===== src/rtl/arb_rsp_router_pkg.sv =====
// Shared return-path types and helpers for the request arbiter and its response router.
package arb_rsp_router_pkg;

  localparam int MAX_REQS     = 64;
  localparam int DEF_NUM_REQS = 4;
  localparam int DEF_IDX_W    = (DEF_NUM_REQS > 1) ? $clog2(DEF_NUM_REQS) : 1;

  typedef logic [DEF_IDX_W-1:0] rsp_idx_t;

  // Lowest set bit wins; an all-zero vector maps to 0.
  function automatic int onehot_to_idx(input logic [MAX_REQS-1:0] v);
    int r;
    r = 0;
    for (int i = MAX_REQS - 1; i >= 0; i--)
      if (v[i]) r = i;
    return r;
  endfunction

endpackage


===== src/rtl/arb_rsp_router_fifo_sync.sv =====
// Synchronous FIFO holding grant indices; occupancy count resolves full/empty for any DEPTH.
module fifo_sync #(
  parameter int WIDTH = 2,
  parameter int DEPTH = 4,
  localparam int PW = (DEPTH > 1) ? $clog2(DEPTH) : 1,
  localparam int CW = $clog2(DEPTH + 1)
) (
  input  logic             clock,
  input  logic             reset,
  input  logic             push,
  input  logic [WIDTH-1:0] din,
  input  logic             pop,
  output logic [WIDTH-1:0] dout,
  output logic             full,
  output logic             empty,
  output logic [CW-1:0]    count
);

  logic [WIDTH-1:0] mem [DEPTH];
  logic [PW-1:0]    wr_ptr, rd_ptr;
  logic             do_push, do_pop;

  function automatic logic [PW-1:0] nxt(input logic [PW-1:0] p);
    return (p == PW'(DEPTH - 1)) ? '0 : p + 1'b1;
  endfunction

  assign full    = (count == CW'(DEPTH));
  assign empty   = (count == '0);
  assign do_push = push && !full;
  assign do_pop  = pop && !empty;
  assign dout    = mem[rd_ptr];

  // Pointers wrap modulo DEPTH; count tracks occupancy.
  always_ff @(posedge clock or posedge reset) begin
    if (reset) begin
      wr_ptr <= '0;
      rd_ptr <= '0;
      count  <= '0;
    end else begin
      if (do_push) wr_ptr <= nxt(wr_ptr);
      if (do_pop)  rd_ptr <= nxt(rd_ptr);
      count <= count + CW'(do_push) - CW'(do_pop);
    end
  end

  // Storage needs no reset; only entries between pointers are ever read.
  always_ff @(posedge clock) begin
    if (do_push) mem[wr_ptr] <= din;
  end

endmodule


===== src/rtl/arb_rsp_router.sv =====
// Records arbiter grant order and routes in-order responses back to the granted requester.
module arb_rsp_router
  import arb_rsp_router_pkg::*;
#(
  parameter int NUM_REQS = 4,
  parameter int DEPTH    = 4,
  parameter int DATA_W   = 32,
  localparam int IDX_W = (NUM_REQS > 1) ? $clog2(NUM_REQS) : 1,
  localparam int CW    = $clog2(DEPTH + 1)
) (
  input  logic                clock,
  input  logic                reset,
  input  logic                grant_valid,
  input  logic [NUM_REQS-1:0] grant,
  output logic                grant_ready,
  input  logic                rsp_valid,
  input  logic [DATA_W-1:0]   rsp_data,
  output logic                rsp_ready,
  output logic [NUM_REQS-1:0] out_valid,
  output logic [DATA_W-1:0]   out_data,
  input  logic [NUM_REQS-1:0] out_ready,
  output logic [CW-1:0]       outstanding,
  output logic                err_unexpected,
  output logic                err_grant
);

  logic             full, empty;
  logic             push, accept, drain, onehot;
  logic [IDX_W-1:0] gidx, head;
  logic             obuf_valid;
  logic [IDX_W-1:0] obuf_id;
  logic [DATA_W-1:0] obuf_data;

  assign onehot = (grant != '0) && ((grant & (grant - 1'b1)) == '0);
  assign gidx   = IDX_W'(onehot_to_idx(MAX_REQS'(grant)));
  assign push   = grant_valid && grant_ready && (grant != '0);

  assign grant_ready = !full;
  assign rsp_ready   = !empty && (!obuf_valid || out_ready[obuf_id]);
  assign accept      = rsp_valid && rsp_ready;
  assign drain       = obuf_valid && out_ready[obuf_id];

  assign out_valid = obuf_valid ? (NUM_REQS'(1) << obuf_id) : '0;
  assign out_data  = obuf_data;

  fifo_sync #(.WIDTH(IDX_W), .DEPTH(DEPTH)) u_trk (
    .clock (clock),
    .reset (reset),
    .push  (push),
    .din   (gidx),
    .pop   (accept),
    .dout  (head),
    .full  (full),
    .empty (empty),
    .count (outstanding)
  );

  // Single-entry output buffer: reload on accept, otherwise clear once the target takes it.
  always_ff @(posedge clock or posedge reset) begin
    if (reset) begin
      obuf_valid <= 1'b0;
      obuf_id    <= '0;
      obuf_data  <= '0;
    end else if (accept) begin
      obuf_valid <= 1'b1;
      obuf_id    <= head;
      obuf_data  <= rsp_data;
    end else if (drain) begin
      obuf_valid <= 1'b0;
    end
  end

  // Sticky error flags, cleared only by reset.
  always_ff @(posedge clock or posedge reset) begin
    if (reset) begin
      err_unexpected <= 1'b0;
      err_grant      <= 1'b0;
    end else begin
      if (rsp_valid && empty)      err_unexpected <= 1'b1;
      if (grant_valid && !onehot)  err_grant      <= 1'b1;
    end
  end

endmodule


===== config.mk =====
export PLATFORM = asap7
export DESIGN_NAME = arb_rsp_router
export DESIGN_NICKNAME = d
export VERILOG_FILES = /design/src/rtl/arb_rsp_router_pkg.sv /design/src/rtl/arb_rsp_router_fifo_sync.sv /design/src/rtl/arb_rsp_router.sv
export SDC_FILE = /design/constraint.sdc
export NUM_CORES = 1
export LEC_CHECK = 0
export ABC_AREA = 1
export ABC_CLOCK_PERIOD_IN_PS = 330
export BUFFER_PORTS_ARGS = -buffer_cell BUFx2_ASAP7_75t_R
export CORE_MARGIN = 1
export CORE_UTILIZATION = 40
export CORNER = TC
export CTS_BUF_LIST = BUFx16f_ASAP7_75t_R
export DETAILED_ROUTE_END_ITERATION = 8
export GPL_ROUTABILITY_DRIVEN = 0
export GPL_TIMING_DRIVEN = 1
export PLACE_DENSITY = 0.65
export SYNTH_ARGS = -nofsm -noshare
export SYNTH_HDL_FRONTEND = slang
export SYNTH_SLANG_ARGS = --single-unit

===== constraint.sdc =====
# times in ps, capacitances in fF
create_clock -name clock -period 330 [get_ports clock]
set_input_delay 33 -clock clock [delete_from_list [all_inputs] [get_ports clock]]
set_output_delay 33 -clock clock [all_outputs]
set_load 3 [all_outputs]

==> results.json, run 1 <==
{
  "outcome": "complete, no violations",
  "netlist_area_sq_um": 38.03,
  "path_class": "register to register",
  "ys_ff_latch": 52,
  "fin_crit_sh_pct": 91.51,
  "clk_latency_ps": 41,
  "holdPathStages": 2,
  "syn_to_final_growth_pct": 30.14,
  "cp.required_ps": 352,
  "cts_tree": "built",
  "firstDrtPassIters": 3,
  "ff2ff_setup_slack_ps": 28,
  "grt_pass1_wl_mm": 1.162,
  "clockBufferDepth": 2,
  "clkSinkCount": 52,
  "routed-wl-m3_um": 299,
  "synthArstFlopShare_pct": 84.62,
  "setup_viol": 0,
  "peakVddDrop_v": 0.007354,
  "fp.dieArea_sq_um": 138.0,
  "dp_hpwl_um": 550.6,
  "synth-main-ff-cell": "DFFASRHQNx1",
  "fillers": 492,
  "path_clk_slew_ps": 12,
  "critPathArrivalTime_ps": 324,
  "skew_ps": 2.679,
  "max_cap_viol_count": 0,
  "ys_warn_count": 1,
  "ctsRootBufferMaster": "BUFx16f",
  "seq_area_sq_um": 19.01,
  "die_h_um": 11.75,
  "worstMarginPinSlew_ps": 195.8,
  "fmax_mhz": 3312,
  "dr_wl_m4_um": 86,
  "yosysSeqAreaShare_pct": 50.00,
  "setup_tns_ps": 0,
  "fin_crit_ps": 302.0,
  "m2Wirelength_um": 281,
  "cts-htree-levels": 2,
  "numCtsBuffers": 5,
  "crit_path_end_kind": "register",
  "rows": 35,
  "start_util_pct": 41.40,
  "detail-route-antenna-nets": 0,
  "rsz0062_at_grt": "no",
  "grt_max_degree": 45,
  "num_io_pins": 87,
  "layout_common_cells": "BUFx2, INVx1, DFFASRHQNx1, TIEHIx1, NOR2x1",
  "critPathMaxFanout": 16,
  "vias": 2548,
  "drt_iter0_markers": 64,
  "start_kind": "register",
  "multi_input_area_sq_um": 15.25,
  "grt_overflow": 0,
  "synth.distinct_cells": 27,
  "via_per_inst": 5.398,
  "postCtsHoldBufs": 0,
  "wl_um": 704,
  "syn_avg_cell_area_sq_um": 0.1414,
  "total_leakage_power_nw": 32.82,
  "fp.dieW_um": 11.75,
  "grt_pass1_vias": 2531,
  "routedWlPerCell_um": 1.492,
  "relSlewSlack_pct": 38.80,
  "hold_class": "input pin to register",
  "total_power_w": 0.001138,
  "fin_nets": 447,
  "hold_violations": 0,
  "core_sq_um": 91.85,
  "grt_use_total_pct": 6.433,
  "final_common_cell": "BUFx2",
  "p_per_area_nw_per_um2": 22990,
  "reg2reg_depth": 9,
  "synth_cells": 269,
  "slew_violations": 0,
  "drc": 0,
  "io_buffers": 86,
  "drive_gt1_share_pct": 33.83,
  "antenna-diode-count": 0,
  "holdWs_ps": 13.60
}
metal layers:
metal | part of all wire (%) | vias to the layer above | GRT usage, %
M7 | 0 | - | 0
M2 | 40 | 1340 | 14.92
M3 | 42 | 132 | 12.04
M1 | - | 1039 | -
M5 | 5.3 | 0 | 1.997
M6 | 0 | 0 | 0
M4 | 12 | 37 | 2.806
layout make-up:
| cell class | count | share of cell area (%) |
|---|---|---|
| Clock inverter | 2 | 0.2946 |
| Timing Repair Buffer | 92 | 14.20 |
| Clock buffer | 5 | 3.241 |
| Inverter | 55 | 5.009 |
| Sequential cell | 52 | 38.42 |
| Tie cell | 44 | 3.889 |
| Multi-Input combinational cell | 152 | 30.82 |
| Tap cell | 70 | 4.125 |
Yosys cell counts (2+ instances only):
master / n / area share [%]
AND2x2: 6 / 1.4
DFFASRHQNx1: 44 / 44
INVx1: 52 / 6.0
AOI21x1: 6 / 1.8
AO21x1: 28 / 6.4
DFFHQNx1: 8 / 6.1
AO21x2: 18 / 4.8
NAND2x1: 18 / 4.1
NOR3x1: 3 / 1.3
OAI21x1: 11 / 3.4
INVx2: 2 / 0.31
NAND3x1: 3 / 1.3
NOR2x1: 40 / 9.2
BUFx3: 3 / 0.69
OA21x2: 2 / 0.54
XOR2x2: 5 / 2.1
AND3x1: 6 / 1.4
BUFx6f: 5 / 1.9
critical path, cell delays in order (launching register included):
cell and delay (ps):
DFFASRHQNx1 68, BUFx6f 29, NOR2x1 14, AOI21x1 15
NAND2x1 12, OAI21x1 29, NOR2x2 35, BUFx3 44
NOR2x1 16, AO21x1 18
power by group:
part,switching [W],internal [W],total [W]
Clock,0.0000687,0.000107,0.000176
Sequential,0.0000726,0.000322,0.000394
Combinational,0.000304,0.000264,0.000568
Total,0.000445,0.000692,0.00114
stage by stage:
stage          area, sq um  cells  util (%)  setup slack (ps)
2_1_floorplan        39.91    312         -             40.59
4_1_cts              49.11    469     53.46             8.408
3_3_place_gp         47.36    462     51.56             11.91
6_report             49.48    472     53.87             28.02
3_5_place_dp         47.36    462     51.56             5.471
5_1_grt              49.48    472     53.87             15.84
registers in the layout (all words and copies together), names as in the netlist:
register / flops
u_trk.count: 3
u_trk.wr_ptr: 2
u_trk.mem: 8
err_unexpected: 1
obuf_valid: 1
u_trk.rd_ptr: 2
obuf_id: 2
out_data: 32
err_grant: 1
cell families (layout without fill, tap and decap cells):
group | Yosys count | count (layout) | synth area share (%)
other | 1 | 44 | 0.1150
AOI/OAI and AO/OA | 66 | 66 | 17.37
xor gates and xnor gates | 6 | 6 | 2.569
and+or+nand+nor | 79 | 79 | 19.63
DFF | 52 | 52 | 50.00
adders and majority gates | 1 | 1 | 0.5368
buffers and inverters | 64 | 154 | 9.778
final timing paths:
check / startpoint / end
hold / removal: rsp_data[4] / out_data[4]$_DFFE_PP0P_
max in group asynchronous: reset / u_trk.count[0]$_DFF_PP0_
hold reg to reg: u_trk.mem[2][1]$_DFFE_PP_ / u_trk.mem[2][1]$_DFFE_PP_
min in group asynchronous: reset / out_data[24]$_DFFE_PP0P_
setup reg to reg: obuf_id[1]$_DFFE_PP0P_ / out_data[9]$_DFFE_PP0P_
setup / recovery: obuf_id[1]$_DFFE_PP0P_ / out_data[9]$_DFFE_PP0P_
timing repair:
action | in CTS | in global routing
setup buffers | 0 | 3
resized for setup | 0 | 0
endpoints found under the setup margin | 0 | 12
Note: power is estimated with default switching activity, not from simulation.
==> inputs of run 2 (changes only) <==
--- a/config.mk
+++ b/config.mk
@@ -16,5 +16,6 @@
 export GPL_ROUTABILITY_DRIVEN = 0
 export GPL_TIMING_DRIVEN = 1
-export PLACE_DENSITY = 0.65
+export MAX_ROUTING_LAYER = M5
+export PLACE_DENSITY = 0.61
 export SYNTH_ARGS = -nofsm -noshare
 export SYNTH_HDL_FRONTEND = slang
==> constraint.sdc (replaced) <==
# times in ps, capacitances in fF
create_clock -name clock -period 330 [get_ports clock]
set_input_delay 16.5 -clock clock [delete_from_list [all_inputs] [get_ports clock]]
set_output_delay 16.5 -clock clock [all_outputs]
set_load 3 [all_outputs]
==> run 2 against run 1 <==
Sequential share of layout area is 1.6 points lower. Utilization is 2.3 points higher. Sequential power hardly changed. Clock power is 2% higher. Fmax shrank 4.9%. Largest power group unchanged. Highest routed layer unchanged.
==> results.json, run 2 (synthesis gave the netlist of run 1 again) <==
{
  "routed-wl-m3_um": 311,
  "grt_use_total_pct": 8.412,
  "detail-route-antenna-nets": 0,
  "total_leakage_power_nw": 34.81,
  "grt_max_degree": 45,
  "start_util_pct": 41.40,
  "final_common_cell": "BUFx2",
  "worstHoldStart": "rsp_data[15]",
  "grt_pass1_wl_mm": 1.170,
  "firstDrtPassIters": 2,
  "rows": 35,
  "worstMarginPinSlew_ps": 194.2,
  "routedWlPerCell_um": 1.416,
  "dr_wl_m4_um": 73,
  "cp.required_ps": 352,
  "drt_iter0_markers": 27,
  "fin_nets": 476,
  "outcome": "complete, no violations",
  "critPathMaxFanout": 18,
  "max_cap_viol_count": 0,
  "fin_crit_sh_pct": 96.17,
  "crit_path_end_kind": "register",
  "antenna-diode-count": 0,
  "crit_chain": "NOR2x1 > AOI21x1 > NAND2x1 > OAI21x1 > NOR2x2 > BUFx6f > XOR2x2",
  "p_int_w": 0.0007001,
  "crit_path_start": "obuf_id[1]$_DFFE_PP0P_",
  "layout_common_cells": "BUFx2, INVx1, DFFASRHQNx1, TIEHIx1, NOR2x1",
  "clk_latency_ps": 41,
  "fp.dieW_um": 11.75,
  "hold_class": "input pin to register",
  "skew_ps": 3.176,
  "cts-htree-levels": 2,
  "fmax_mhz": 3151,
  "critPathSlowestCell": "DFFASRHQNx1",
  "setup_tns_ps": 0,
  "wl_um": 711,
  "p_per_area_nw_per_um2": 22280,
  "path_class": "register to register",
  "die_h_um": 11.75,
  "largest_register_ffs": 32,
  "via_per_inst": 5.470,
  "cts_tree": "built",
  "p_seq_share_pct": 34.5,
  "m2Wirelength_um": 290,
  "numCtsBuffers": 5,
  "drive_gt1_share_pct": 38.43,
  "fin_crit_ps": 317.4,
  "grt_overflow": 0,
  "syn_to_final_growth_pct": 35.81,
  "switching_power_w": 0.0004502,
  "num_io_pins": 87,
  "grt_pass1_vias": 2668,
  "setup_viol": 0,
  "r2r_start": "obuf_id[1]$_DFFE_PP0P_",
  "vias": 2746,
  "io_buffers": 86,
  "fillers": 518,
  "dp_hpwl_um": 554,
  "slew_violations": 0,
  "relSlewSlack_pct": 39.31,
  "peakVddDrop_v": 0.005594,
  "core_sq_um": 91.85,
  "cp_slowest_stage_delay_ps": 88,
  "fp.dieArea_sq_um": 138.0,
  "clockPowerShare_pct": 15.6,
  "clockBufferDepth": 2,
  "p_sw_share_pct": 39.13,
  "rsz0062_at_grt": "no",
  "total_power_w": 0.001150,
  "critPathArrivalTime_ps": 340,
  "hold_violations": 0,
  "path_clk_slew_ps": 13,
  "start_kind": "register",
  "p_comb_share_pct": 49.8,
  "drc": 0,
  "ctsRootBufferMaster": "BUFx16f",
  "clkSinkCount": 52
}
## run 2: cell count changes in the layout (fill, tap and decap cells not counted)
cell,previous run,this run
BUFx3,2,4
INVx4,0,2
INVx2,3,4
BUFx6f,4,3
BUFx2,86,114
INVx3,3,1
## run 2: per-stage QoR
step	area [sq um]	hold slack, ps	setup WS, ps	std cells	util (%)
floorplan	39.91	23.71	40.59	312	-
finish	51.64	0.6216	12.63	502	56.22
detailed placement	47.76	41.74	17.33	466	52.00
CTS	50.91	0.06442	13.87	492	55.43
global route	51.64	0.08336	0.3254	502	56.22
global placement	47.76	41.33	19.00	466	52.00
## run 2: final timing paths
check / endpoint / slack [ps] / cells after the start
max in group asynchronous: err_unexpected$_DFFE_PP0P_ / 271 / 2
min in group asynchronous: out_data[26]$_DFFE_PP0P_ / 19 / 2
setup / recovery: u_trk.rd_ptr[0]$_DFFE_PP0P_ / 13 / 7
setup reg to reg: u_trk.rd_ptr[0]$_DFFE_PP0P_ / 13 / 7
hold / removal: out_data[15]$_DFFE_PP0P_ / 0.6 / 2
hold reg to reg: u_trk.mem[0][0]$_DFFE_PP_ / 51 / 1
## run 2: repair_timing
action                                 in CTS  in global routing
endpoints found under the hold margin      18                 10
resized for setup                           0                  0
setup buffers                               0                  0
hold buffers                               18                 10
## run 2: critical path: cells and delay by family (launching register included)
family | cells | cell delay, ps
simple gates | 3 | 82
buf+inv | 1 | 40
xor+xnor | 1 | 37
flops | 1 | 88
compound gates | 2 | 46
## run 2: power groups by stage
| stage | combinational (W) | clock, W | sequential [W] |
|---|---|---|---|
| after global routing | 0.000603 | 0.000187 | 0.000404 |
| after global placement | 0.000568 | 0 | 0.000401 |
| after floorplan | 0.000465 | 0 | 0.000388 |
| after CTS | 0.000577 | 0.000183 | 0.000398 |
| final | 0.000573 | 0.000180 | 0.000397 |
| after detailed placement | 0.000571 | 0 | 0.000402 |
## run 2: area by class of cell
cell class	count	area (sq um)	share of cell area, %
tap	70	2.041	3.953
sequential	52	19.01	36.82
clock inverter	3	0.2333	0.4517
clock buffer	5	1.604	3.106
inverter	55	2.479	4.800
multi-input combinational	152	15.25	29.53
tie	44	1.925	3.727
timing repair buffer	121	9.098	17.62
## run 2: per-layer routing
metal / vias to the layer above / GRT usage [%] / share of wire (%)
M3: 135 / 12.51 / 44
M1: 1097 / - / -
M7: - / - / 0
M4: 41 / 2.543 / 10
M6: 0 / - / 0
M2: 1473 / 14.43 / 41
M5: 0 / 2.239 / 5.1
